==> config.mk <==
export PLATFORM = ihp-sg13g2
export DESIGN_NAME = wb_pdm_ctrl
export DESIGN_NICKNAME = d
export VERILOG_FILES = /design/src/rtl/wb_pdm_pkg.sv /design/src/rtl/wb_pdm_ctrl_slot.sv /design/src/rtl/wb_pdm_ctrl.sv
export SDC_FILE = /design/constraint.sdc
export NUM_CORES = 1
export LEC_CHECK = 0
export ABC_AREA = 1
export BUFFER_PORTS_ARGS = -buffer_cell sg13g2_buf_2
export CAP_MARGIN = 20
export CORE_MARGIN = 30
export CORE_UTILIZATION = 51
export DETAILED_ROUTE_END_ITERATION = 6
export PLACE_DENSITY = 0.77
export SLEW_MARGIN = 40
export SYNTH_ARGS = -nofsm -noshare
export SYNTH_HDL_FRONTEND = slang
export SYNTH_SLANG_ARGS = --single-unit
==> constraint.sdc <==
create_clock -name wb_clk_i -period 1.15 [get_ports wb_clk_i]
set_input_delay 0.23 -clock wb_clk_i [delete_from_list [all_inputs] [get_ports wb_clk_i]]
set_output_delay 0.23 -clock wb_clk_i [all_outputs]
set_load 0.005 [all_outputs]
==> src/rtl/wb_pdm_pkg.sv <==
// wb_pdm_pkg: register map offsets and CTRL bit positions shared by the PDM controller.
// The CTRL word address equals CHANNELS and is computed in the top module.
package wb_pdm_pkg;
    localparam int unsigned LEVEL_BASE       = 0;
    localparam int unsigned CTRL_EN_BIT      = 0;
    localparam int unsigned CTRL_SYNC_BIT    = 1;
    localparam int unsigned CTRL_PENDING_LSB = 8;
endpackage

==> src/rtl/wb_pdm_ctrl_slot.sv <==
// pdm_channel_slot: one PDM channel with shadow/active levels, pending flag and the
// registered compare against the shared counter.
// Optional macro PDM_SLEW_EN: on each transfer point active steps 1 LSB toward shadow.
module pdm_channel_slot #(
    parameter int unsigned BIT_RESOLUTION = 8
) (
    input  logic                      clk_i,
    input  logic                      rst_ni,
    input  logic                      wr_i,
    input  logic [BIT_RESOLUTION-1:0] wdat_i,
    input  logic                      xfer_i,
    input  logic                      en_i,
    input  logic [BIT_RESOLUTION-1:0] cnt_i,
    output logic [BIT_RESOLUTION-1:0] shadow_o,
    output logic                      pending_o,
    output logic                      pdm_o
);
    logic [BIT_RESOLUTION-1:0] shadow_q, active_q, active_d;
    logic                      pending_q, pending_d, pdm_q;

`ifdef PDM_SLEW_EN
    // Slew: move active one LSB toward shadow at each transfer point.
    always_comb begin
        active_d = active_q;
        if (xfer_i) begin
            if (active_q < shadow_q)
                active_d = active_q + BIT_RESOLUTION'(1);
            else if (active_q > shadow_q)
                active_d = active_q - BIT_RESOLUTION'(1);
        end
    end
`else
    // Direct load: active takes the (pre-write) shadow at each transfer point.
    always_comb begin
        active_d = active_q;
        if (xfer_i)
            active_d = shadow_q;
    end
`endif

    // Pending: set by a write (wins over a same-edge transfer), cleared once active reaches shadow.
    always_comb begin
        pending_d = pending_q;
        if (wr_i)
            pending_d = 1'b1;
        else if (xfer_i && (active_d == shadow_q))
            pending_d = 1'b0;
    end

    // Level state and registered duty compare.
    always_ff @(posedge clk_i or negedge rst_ni) begin
        if (!rst_ni) begin
            shadow_q  <= '0;
            active_q  <= '0;
            pending_q <= 1'b0;
            pdm_q     <= 1'b0;
        end else begin
            if (wr_i)
                shadow_q <= wdat_i;
            active_q  <= active_d;
            pending_q <= pending_d;
            pdm_q     <= en_i & (active_q > cnt_i);
        end
    end

    assign shadow_o  = shadow_q;
    assign pending_o = pending_q;
    assign pdm_o     = pdm_q;
endmodule

==> src/rtl/wb_pdm_ctrl.sv <==
// wb_pdm_ctrl: Wishbone B4 pipelined slave owning a bank of PDM channels, the shared
// period counter, CTRL (EN/SYNC/PENDING) and the one-cycle ack/read path.
// Optional macro PDM_SLEW_EN: transfers only at period boundaries with 1 LSB slew.
module wb_pdm_ctrl
    import wb_pdm_pkg::*;
#(
    parameter int unsigned BIT_RESOLUTION = 8,
    parameter int unsigned CHANNELS       = 4
) (
    input  logic                          wb_clk_i,
    input  logic                          wb_rst_ni,
    input  logic                          wb_cyc_i,
    input  logic                          wb_stb_i,
    input  logic                          wb_we_i,
    input  logic [$clog2(CHANNELS+1)-1:0] wb_adr_i,
    input  logic [31:0]                   wb_dat_i,
    output logic [31:0]                   wb_dat_o,
    output logic                          wb_ack_o,
    output logic                          wb_stall_o,
    output logic [CHANNELS-1:0]           pdm_o
);
    localparam int unsigned AW = $clog2(CHANNELS+1);
    localparam logic [AW-1:0] CTRL_ADR = AW'(CHANNELS);

    logic                                    req, ctrl_wr, en_d, boundary, xfer;
    logic                                    en_q, sync_q, ack_q;
    logic [BIT_RESOLUTION-1:0]               cnt_q, cnt_d;
    logic [31:0]                             rdata, dat_q;
    logic [CHANNELS-1:0]                     pending_w;
    logic [CHANNELS-1:0][BIT_RESOLUTION-1:0] shadow_w;
    logic                                    unused_dat;

    assign req        = wb_cyc_i & wb_stb_i;
    assign ctrl_wr    = req & wb_we_i & (wb_adr_i == CTRL_ADR);
    assign en_d       = ctrl_wr ? wb_dat_i[CTRL_EN_BIT] : en_q;
    assign boundary   = en_q & (&cnt_q);
    assign unused_dat = ^wb_dat_i[31:BIT_RESOLUTION];
    assign wb_stall_o = 1'b0;

    // Counter runs only while EN stays set; enabling or disabling restarts it from 0.
    always_comb begin
        cnt_d = '0;
        if (en_q && en_d)
            cnt_d = cnt_q + BIT_RESOLUTION'(1);
    end

`ifdef PDM_SLEW_EN
    assign xfer = boundary;
`else
    assign xfer = sync_q ? boundary : 1'b1;
`endif

    // Counter, CTRL bits and bus response registers.
    always_ff @(posedge wb_clk_i or negedge wb_rst_ni) begin
        if (!wb_rst_ni) begin
            cnt_q  <= '0;
            en_q   <= 1'b0;
            sync_q <= 1'b0;
            ack_q  <= 1'b0;
            dat_q  <= '0;
        end else begin
            cnt_q  <= cnt_d;
            en_q   <= en_d;
            if (ctrl_wr)
                sync_q <= wb_dat_i[CTRL_SYNC_BIT];
            ack_q  <= req;
            dat_q  <= (req && !wb_we_i) ? rdata : '0;
        end
    end

    // Read mux sampled before this edge's writes, so same-cycle reads see old values.
    always_comb begin
        rdata = '0;
        if (wb_adr_i == CTRL_ADR) begin
            rdata[CTRL_EN_BIT]                     = en_q;
            rdata[CTRL_SYNC_BIT]                   = sync_q;
            rdata[CTRL_PENDING_LSB +: CHANNELS]    = pending_w;
        end
        for (int i = 0; i < CHANNELS; i++)
            if (wb_adr_i == AW'(LEVEL_BASE + i))
                rdata = 32'(shadow_w[i]);
    end

    for (genvar g = 0; g < CHANNELS; g++) begin : g_ch
        pdm_channel_slot #(.BIT_RESOLUTION(BIT_RESOLUTION)) u_slot (
            .clk_i     (wb_clk_i),
            .rst_ni    (wb_rst_ni),
            .wr_i      (req & wb_we_i & (wb_adr_i == AW'(LEVEL_BASE + g))),
            .wdat_i    (wb_dat_i[BIT_RESOLUTION-1:0]),
            .xfer_i    (xfer),
            .en_i      (en_q),
            .cnt_i     (cnt_q),
            .shadow_o  (shadow_w[g]),
            .pending_o (pending_w[g]),
            .pdm_o     (pdm_o[g])
        );
    end

    assign wb_ack_o = ack_q;
    assign wb_dat_o = dat_q;
endmodule
# After elaboration in Yosys (flattened, before gate mapping)
# Cells that the tools add are included.
# classes
n_eq_ne,8
reduce_logical,13
bitwise,12
add_sub_neg,1
muxes,22
n_lt_le_gt_ge,4
# op_table
operator,n
two-way mux 32 bit,4
two-way mux 8 bit,5
== test 8 bit,4
> comparator 8 bit,4
AND 1 bit,12
two-way mux 12 bit,1
two-way mux 1 bit,10
adder 8 x 1 -> 8 bit (second input constant),1
AND reduction 8 bit,1
nonzero test 2 bit,4
== test 3 x 2 -> 1 bit (second input constant),2
logical AND 1 bit,6
two-way mux 4 bit,1
== test 3 x 1 -> 1 bit (second input constant),1
== test 3 bit (second input constant),1
logical NOT 3 bit,1
two-way mux 2 bit,1
logical NOT 1 bit,1
# word_totals
elab_cells,81
output_inout_bits,38
reg_bits,115

# Depth between registers and ports, before layout
# Gate-level depths: netlist (run 1).
# depth
word_depth,8
mapped_depth,11

# Hierarchy
# Synthesis (run 1) repeated with hierarchy kept, for this count alone.
# unflattened
cells_unflattened,579
area_unflattened_um2,9154.9
# by_module_without_submodules
mod,cells_each,n_inst,area_each_um2,seq_area_each_um2
pdm_channel_slot,109,4,1756.3,881.8
wb_pdm_ctrl,143,1,2129.6,1126.7

# Worst setup path after synthesis (run 1)
# OpenSTA, ideal clock, no wires.
# synth_path
kind,register -> register
from,register cnt_q[3]
to,register g_ch[2].u_slot.active_q[2]
t_arrival_ps,1083
period_less_slack_ps,1202
setup_slack_ps,-52
path_buffers,2
t_required_ps,1032
stages_incl_launch_ff,11
cell_sequence,dfrbpq_1 > inv_1 > nor3_2 > nand3_1 > nor2b_2 > nand3_1 > buf_4 > nand2_2 > buf_8 > nand2_1 > nand2_1
# synth_via
elab_chain_len,4
# synth_lines
element,line_no,rtl
from (decl),wb_pdm_ctrl.sv:27,"logic [BIT_RESOLUTION-1:0] cnt_q, cnt_d;"
from (signal assigned),wb_pdm_ctrl.sv:62,cnt_q <= cnt_d;
AND reduction 8 bit,wb_pdm_ctrl.sv:36,assign boundary = en_q & (&cnt_q);
AND 1 bit,wb_pdm_ctrl.sv:36,
two-way mux 1 bit,wb_pdm_ctrl.sv:50,assign xfer = sync_q ? boundary : 1'b1;
two-way mux 8 bit,wb_pdm_ctrl_slot.sv:36,if (xfer_i)
to (signal assigned),wb_pdm_ctrl_slot.sv:60,active_q <= active_d;
to (decl),wb_pdm_ctrl_slot.sv:18,"logic [BIT_RESOLUTION-1:0] shadow_q, active_q, active_d;"
# Every way passes these cells.
# A chain may end at the register's enable or synchronous reset.

# Worst setup path after layout (run 1)
# layout_path
from,register cnt_q[1]
to,register g_ch[3].u_slot.active_q[2]
# layout_via
elab_chain_len,4
# layout_lines
element,line_no
AND reduction 8 bit,wb_pdm_ctrl.sv:36
AND 1 bit,wb_pdm_ctrl.sv:36
two-way mux 1 bit,wb_pdm_ctrl.sv:50
two-way mux 8 bit,wb_pdm_ctrl_slot.sv:36
to (signal assigned),wb_pdm_ctrl_slot.sv:60
to (decl),wb_pdm_ctrl_slot.sv:18
# Every way passes these cells.

==> results.yml, run 1 <==
finish:
  final.fill_count: 797
  n_antenna_cell: 0
  num-nets-final: 671
  post_route_cells_drive_above_1_share_pct: 22.22
  post-route-util_pct: 61.58
  layout-area-overhead-vs-synth_pct: 18.30
  design_area_sq_um: 9734
global_routing:
  antenna_violations_before_repair: 0
  grt_start_max_net_pins: 17
  first_global_vias: 3720
  grt_first_pass_wirelength_mm: 23.73
  grtUsageTotal_pct: 6.000
  grt_remaining_overflow: 0
placed_design:
  gp_routability_congestion: 0.5100
  port_buffers: 32
  place.detailed.hpwl_mm: 12.14
  placed_area_sq_um: 8820
status:
  violations: "fanout limit, setup timing"
  run_status: "finished with violations"
floorplanning:
  starting_density_of_the_core_pct: 52.05
  nWellTaps: 0
  fp.dieH_microns: 187.0
  io_pins: 78
  dieWidth_microns: 187.0
  floorplan.rows: 33
  core_region_area_sq_um: 15810
  fp.dieArea_sq_um: 34980
setup_path:
  cp-start-kind: "flip-flop"
  worst_ep_required_time_ns: 1.37
  r2r_start: "cnt_q[1]$_DFF_PN0_"
  worst-r2r-cell-count: 11
  endpoint_kind: "flip-flop"
  critical_path_class: "reg -> reg"
  timing.rr.end: "g_ch[3].u_slot.active_q[2]$_DFF_PN0_"
  regToRegSetupSlack_ns: -0.07
  cp_data_arrival_time_ns: 1.44
  timing.critical_path.fanout_max: 8
timing:
  setup_tns_ns: -1.431
  tightestPinTransition_ns: 0.2228
  max_freq_mhz: 822.2
  hold_viol_final: 0
  timing.clock.skew_ns: 0.007632
  relSlewSlack_pct: 91.11
  final_period_minus_worst_setup_slack_ns: 1.216
  finalCritPeriodShare_pct: 105.8
  fin_ws_ns: -0.06622
  rsz0062_at_grt: "yes"
  holdWs_ns: 0.08240
  setup_violations: 32
  timing.final.max_slew_violations: 0
  drv_fanout: 1
route:
  vias: 3786
  drtIter0Drc: 202
  drtPass1Iterations: 5
  remaining_drc_errors: 0
  wl_per_cell_microns: 25.59
  drtAntennaViolNets: 0
  vias_per_cell: 6.010
  finalWirelength_mm: 16.12
power_and_ir_drop:
  power_switching_share_pct: 20.82
  total_power_mw: 8.653
  total_switching_power_mw: 1.801
  powerDensity_nw_per_um2: 888.9
  sequentialPowerShare_pct: 63.9
  clock_power_share_pct: 21.2
  combinationalPowerShare_pct: 14.9
  total_leakage_power_nw: 442.9
  internal-power_mw: 6.851
  max-vdd-ir-drop_mv: 12.04
yosys:
  ys.warnings.count: 1
  synth-main-ff-cell: "dfrbpq_1"
  yosysTopAreaCell: "dfrbpq_1"
  synth.cell_area_sq_um: 8228
  seq_area_frac_synth_pct: 56.57
  synth_area_per_cell_sq_um: 15.55
  synth.top_cell.area_share_pct: 56.57
  number_of_unique_standard_cell_types_used_by_synthesis: 25
  post_synth_main_area_contributors: "dfrbpq_1 57%, nand2_1 12%, o21ai_1 5.5%, nand3_1 4.5%, a22oi_1 3.3%"
  ys_seq_elements: 95
  postSynthCellCount: 529
cts:
  cts_htree_levels: 4
  cts.sinks: 95
  cts_tree: "built"
  cts.hold.buffers_added: 0
  cts-root-to-sink-buffers: 2
  cts.clk_slew.worst_paths_ns: 0.04
  cts_buffers: 17
  insertion_delay_ns: 0.34
  clockRootBuffer: "buf_4"
worst_hold_path:
  min_to: "wb_ack_o$_DFF_PN0_"
  kind_of_path_behind_the_tightest_hold_check: "in -> reg"
  worst_hold_path.num_cells: 3
  min-delay-start: "wb_cyc_i"
run:
  max_cap_viol_count: 0
==> worst max path at each step <==
stage,startpoint,to,slack (ns),cells after the start
after floorplan,cnt_q[0]$_DFF_PN0_,g_ch[2].u_slot.active_q[2]$_DFF_PN0_,-0.04,11
after global placement,cnt_q[0]$_DFF_PN0_,g_ch[0].u_slot.active_q[0]$_DFF_PN0_,-0.004,9
after detailed placement,cnt_q[0]$_DFF_PN0_,g_ch[0].u_slot.active_q[1]$_DFF_PN0_,-0.04,9
after CTS,cnt_q[0]$_DFF_PN0_,g_ch[1].u_slot.active_q[3]$_DFF_PN0_,-0.02,9
after global routing,cnt_q[1]$_DFF_PN0_,g_ch[3].u_slot.active_q[2]$_DFF_PN0_,-0.15,11
final,cnt_q[1]$_DFF_PN0_,g_ch[3].u_slot.active_q[2]$_DFF_PN0_,-0.07,11
==> through the flow <==
step	instances	setup WS, ns
after floorplan	549	-0.04237
after global placement	604	-0.003547
after detailed placement	604	-0.04500
after CTS	629	-0.01644
after global routing	630	-0.1529
final	630	-0.06622
==> routing by layer <==
metal | wire [microns] | GRT usage [%] | up-vias
Metal4 | 831 | 0.2066 | 4
Metal5 | 28 | 0 | -
Metal1 | - | - | 1978
Metal2 | 8774 | 15.45 | 1674
Metal3 | 6488 | 9.081 | 130
==> cell usage in the layout (no fill, tap or decap) <==
master and n:
nor2b_2 1, dfrbpq_1 92, and2_1 1, o21ai_1 50, a22oi_1 25, a21o_1 1, and3_1 2, inv_2 4
nand3_1 41, nand2_1 89, a21oi_1 16, buf_8 21, nor2_1 32, buf_2 49, nor3_1 18, xor2_1 1
buf_4 6, nor2b_1 7, xnor2_1 1, a221oi_1 2, inv_1 43, buf_16 5, nand2b_1 5, dfrbpq_2 3
nor3_2 5, buf_1 43, nand2_2 46, tielo 21
==> cell type report <==
class | count | area, sq um | area share (%)
Sequential cell | 95 | 4659 | 47.87
Multi-Input combinational cell | 343 | 3094 | 31.78
Timing Repair Buffer | 107 | 1174 | 12.06
Clock buffer | 17 | 391.9 | 4.026
Inverter | 46 | 257.6 | 2.647
Tie cell | 21 | 152.4 | 1.566
Clock inverter | 1 | 5.443 | 0.05592
==> cells by family (layout without fill, tap and decap cells) <==
kind of cell / count (synthesis) / count (layout) / synth area share, %
AOI/OAI and AO/OA: 94 / 94 / 11.08
and+or+nand+nor: 247 / 247 / 24.04
DFF: 95 / 95 / 56.57
xor gates and xnor gates: 2 / 2 / 0.3529
buffers and inverters: 90 / 171 / 7.873
other: 1 / 21 / 0.08821
==> power groups by stage <==
stage | logic, mW | clock network (mW) | registers, mW
global placement | 1.03 | 0 | 5.53
global route | 1.44 | 1.98 | 5.57
detailed placement | 1.08 | 0 | 5.54
floorplan | 0.816 | 0 | 5.44
finish | 1.29 | 1.84 | 5.53
CTS | 1.09 | 1.87 | 5.50
==> registers in the layout, summed over array words and instances, names as in the netlist <==
register / flops
cnt_q: 8
en_q: 1
g_ch.u_slot.active_q: 32
g_ch.u_slot.pdm_o: 4
g_ch.u_slot.pending_o: 4
g_ch.u_slot.shadow_o: 32
sync_q: 1
wb_ack_o: 1
wb_dat_o: 12
==> synthesized netlist by cell type (2+ instances only) <==
cell	count
nor2_1	32
nand2b_1	5
o21ai_1	50
buf_2	3
nand2_1	133
a221oi_1	2
a21oi_1	16
buf_1	36
nand3_1	41
nand2_2	2
inv_1	46
dfrbpq_1	95
and3_1	2
buf_8	4
nor3_1	20
nor3_2	3
nor2b_1	7
a22oi_1	25
==> critical path, cell delays in order, from the launching register on <==
cell	delay [ns]
dfrbpq_2	0.19
nand2_2	0.06
nor3_2	0.11
nand3_1	0.12
nor2b_2	0.09
nand3_1	0.10
buf_4	0.10
nand2_2	0.04
buf_8	0.11
buf_8	0.10
nand2_2	0.05
nand2_1	0.03
==> timing repair <==
action	CTS	global route
endpoints found under the hold margin	0	0
resized for setup	6	69
setup endpoints to repair	35	41
pin swaps	1	4
setup buffers	7	15
(Power assumes the default switching activity.)
==> run 2: changes to the inputs <==
ABC_AREA = default   (was 1)
==> run 2 against run 1 <==
The flow still finishes with violations (fanout limit, setup timing). Flip-flop and latch count is the same. Combinational power grew 27%. Non-clock buffer count grew 7. Register-to-register slack lost 0.13 ns. Synthesized cell count shrank 20%. Global-route usage shrank 0.16 points. Sequential share of layout area shrank 0.78 points. Critical path type unchanged. Largest cell class unchanged. Highest routed layer is now Metal4.
==> results.yml, run 2 <==
power_and_ir_drop:
  power_switching_share_pct: 19.87
  total_switching_power_mw: 1.842
  clock_power_share_pct: 21.7
  internal-power_mw: 7.427
  combinationalPowerShare_pct: 17.7
  total_power_mw: 9.270
  max-vdd-ir-drop_mv: 5.281
  sequentialPowerShare_pct: 60.5
  powerDensity_nw_per_um2: 937.1
  total_leakage_power_nw: 487.7
status:
  violations: "fanout limit, setup timing"
  run_status: "finished with violations"
worst_hold_path:
  min-delay-start: "wb_dat_i[4]"
  kind_of_path_behind_the_tightest_hold_check: "in -> reg"
cts:
  cts.clk_slew.worst_paths_ns: 0.04
  cts_tree: "built"
  clockRootBuffer: "buf_4"
  cts-root-to-sink-buffers: 2
  cts_htree_levels: 4
  cts_buffers: 17
  insertion_delay_ns: 0.34
  cts.sinks: 95
floorplanning:
  nWellTaps: 0
  fp.dieArea_sq_um: 35820
  starting_density_of_the_core_pct: 51.55
  dieWidth_microns: 189.3
  floorplan.rows: 34
  core_region_area_sq_um: 16530
  io_pins: 78
  fp.dieH_microns: 189.3
timing:
  setup_violations: 39
  hold_viol_final: 0
  rsz0062_at_grt: "yes"
  finalCritPeriodShare_pct: 117.2
  final_period_minus_worst_setup_slack_ns: 1.348
  relSlewSlack_pct: 88.33
  timing.clock.skew_ns: 0.005716
  drv_fanout: 1
  setup_tns_ns: -6.225
  tightestPinTransition_ns: 0.2927
  fin_ws_ns: -0.1982
  timing.final.max_slew_violations: 0
  max_freq_mhz: 741.7
setup_path:
  cp_top_family: "buffers and inverters"
  cp_num_buf_inv: 3
  critPathSlowestCell: "dfrbpq_1"
  critical_path_class: "reg -> reg"
  cp_data_arrival_time_ns: 1.57
  r2r_start: "cnt_q[2]$_DFF_PN0_"
  cp-start-kind: "flip-flop"
  critical_path.max_stage_delay_ns: 0.20
  timing.critical_path.fanout_max: 8
  worst_ep_required_time_ns: 1.37
  endpoint_kind: "flip-flop"
  cp_cell_sequence: "nand3_1, nor2_2, nand4_1, buf_2, o21ai_1, buf_8, buf_16, mux2_2"
  cp-startpoint: "cnt_q[2]$_DFF_PN0_"
global_routing:
  grt_start_max_net_pins: 17
  first_global_vias: 3398
  grt_remaining_overflow: 0
  antenna_violations_before_repair: 0
  grtUsageTotal_pct: 5.843
  grt_first_pass_wirelength_mm: 23.65
placed_design:
  numPlacedInstances: 496
  port_buffers: 32
  dp_worst_setup_slack_ns: -0.1713
  gp_routability_congestion: 0.4720
  place.detailed.hpwl_mm: 11.89
finish:
  multi_input_comb_area_sq_um: 3246
  post_route_cells_drive_above_1_share_pct: 21.67
  layout-area-overhead-vs-synth_pct: 16.07
  layout.cells.most_common: "dfrbpq_1"
  fin_cells: 540
  layout_common_cells: "93 x dfrbpq_1, 62 x buf_1, 54 x mux2_1, 51 x buf_2, 28 x o21ai_1"
  sequential_cell_area_sq_um: 4658
  final.fill_count: 808
  n_antenna_cell: 0
  num-nets-final: 567
route:
  drtIter0Drc: 167
  finalWirelength_mm: 15.46
  vias: 3283
  remaining_drc_errors: 0
  drtPass1Iterations: 4
  drtAntennaViolNets: 0
  wirelength_metal2_mm: 9.128
  route.metal4.wl_microns: 505
  wl_per_cell_microns: 28.64
  vias_per_cell: 6.080
  routed-wl-metal3_mm: 5.830
yosys:
  synth-main-ff-cell: "dfrbpq_1"
  yosysTopAreaCell: "dfrbpq_1"
  seq_area_frac_synth_pct: 54.61
  ys_seq_elements: 95
  number_of_unique_standard_cell_types_used_by_synthesis: 28
  synth.top_cells.by_count: "95 x dfrbpq_1, 54 x mux2_1, 39 x buf_1, 28 x o21ai_1"
  synth_most_common_cell: "dfrbpq_1"
  ys.warnings.count: 1
  synth_area_per_cell_sq_um: 20.15
  synth.cell_area_sq_um: 8522
  synth.top_cell.area_share_pct: 54.61
  post_synth_main_area_contributors: "dfrbpq_1 55%, mux2_1 11%, mux2_2 4.0%, buf_1 3.3%, xnor2_1 3.1%"
  postSynthCellCount: 423
run:
  max_cap_viol_count: 0
==> run 2: cell types whose count changed in the layout (fill, tap and decap cells not counted), sizes merged, moves of 16 or more <==
| cell | change |
|---|---|
| nor3 | -16 |
| nand2 | -111 |
| inv | -30 |
| o21ai | -22 |
| mux2 | +71 |
| buf | +21 |
| xnor2 | +17 |
| nand3 | -36 |
==> run 2: cell families after synthesis <==
group	Yosys count	synth area share, %
muxes	72	15.93
other	1	0.08517
AOI/OAI and AO/OA	64	7.616
and+or+nand+nor	106	10.43
buffers and inverters	65	7.920
xor gates and xnor gates	20	3.407
DFF	95	54.61
==> run 2: worst paths after layout <==
kind | end | slack [ns] | cells after the start
worst max-delay path | g_ch[3].u_slot.active_q[5]$_DFF_PN0_ | -0.20 | 8
worst min-delay path | g_ch[3].u_slot.shadow_o[4]$_DFFE_PN0P_ | 0.10 | 2
worst max register to register | g_ch[3].u_slot.active_q[5]$_DFF_PN0_ | -0.20 | 8
worst min register to register | wb_dat_o[11]$_DFF_PN0_ | 0.28 | 1
max in group asynchronous | g_ch[2].u_slot.active_q[4]$_DFF_PN0_ | 0.62 | 3
min in group asynchronous | g_ch[2].u_slot.shadow_o[4]$_DFFE_PN0P_ | 0.15 | 1
==> run 2: cell type report <==
cell class | instances | area share [%]
Timing Repair Buffer | 114 | 12.51
Sequential cell | 95 | 47.08
Clock buffer | 31 | 4.989
Multi-Input combinational cell | 262 | 32.81
Inverter | 16 | 1.009
Clock inverter | 1 | 0.05503
Tie cell | 21 | 1.541
==> run 2: what timing repair did <==
action / CTS / global route
resized for setup: 7 / 21
pin swaps: 5 / 19
setup buffers: 5 / 8
endpoints found under the setup margin: 39 / 40
hold buffers: 0 / 0
==> run 2: power groups by stage <==
stage	clock network, mW	registers [mW]	logic (mW)
4_1_cts	2.05	5.61	1.51
3_5_place_dp	0	5.65	1.46
6_report	2.02	5.61	1.64
2_1_floorplan	0	5.53	1.15
5_1_grt	2.17	5.67	1.78
3_3_place_gp	0	5.64	1.40
==> run 2: worst register-to-register path, stage delays in order, from the launching register on <==
cell and delay [ns]:
dfrbpq_1 0.20, nand3_1 0.15, nor2_2 0.09, nand4_1 0.10, buf_2 0.11, o21ai_1 0.16
buf_8 0.16, buf_16 0.09, mux2_2 0.17
==> run 2: routing by layer <==
| layer | share of wire (%) | vias to the layer above | track usage (%) |
|---|---|---|---|
| Metal5 | 0 | - | 0 |
| Metal4 | 3.3 | 0 | 0.1107 |
| Metal3 | 38 | 84 | 7.995 |
| Metal2 | 59 | 1494 | 16.21 |
| Metal1 | - | 1705 | - |
==> run 2: metrics by stage <==
step | hold slack [ns] | util [%] | area, sq um
6_report | 0.1022 | 59.83 | 9892
5_1_grt | 0.06544 | 59.83 | 9892
4_1_cts | 0.08433 | 58.60 | 9689
3_5_place_dp | 0.2704 | 55.07 | 9105
3_3_place_gp | 0.2667 | 55.07 | 9105
2_1_floorplan | 0.2541 | - | 8687
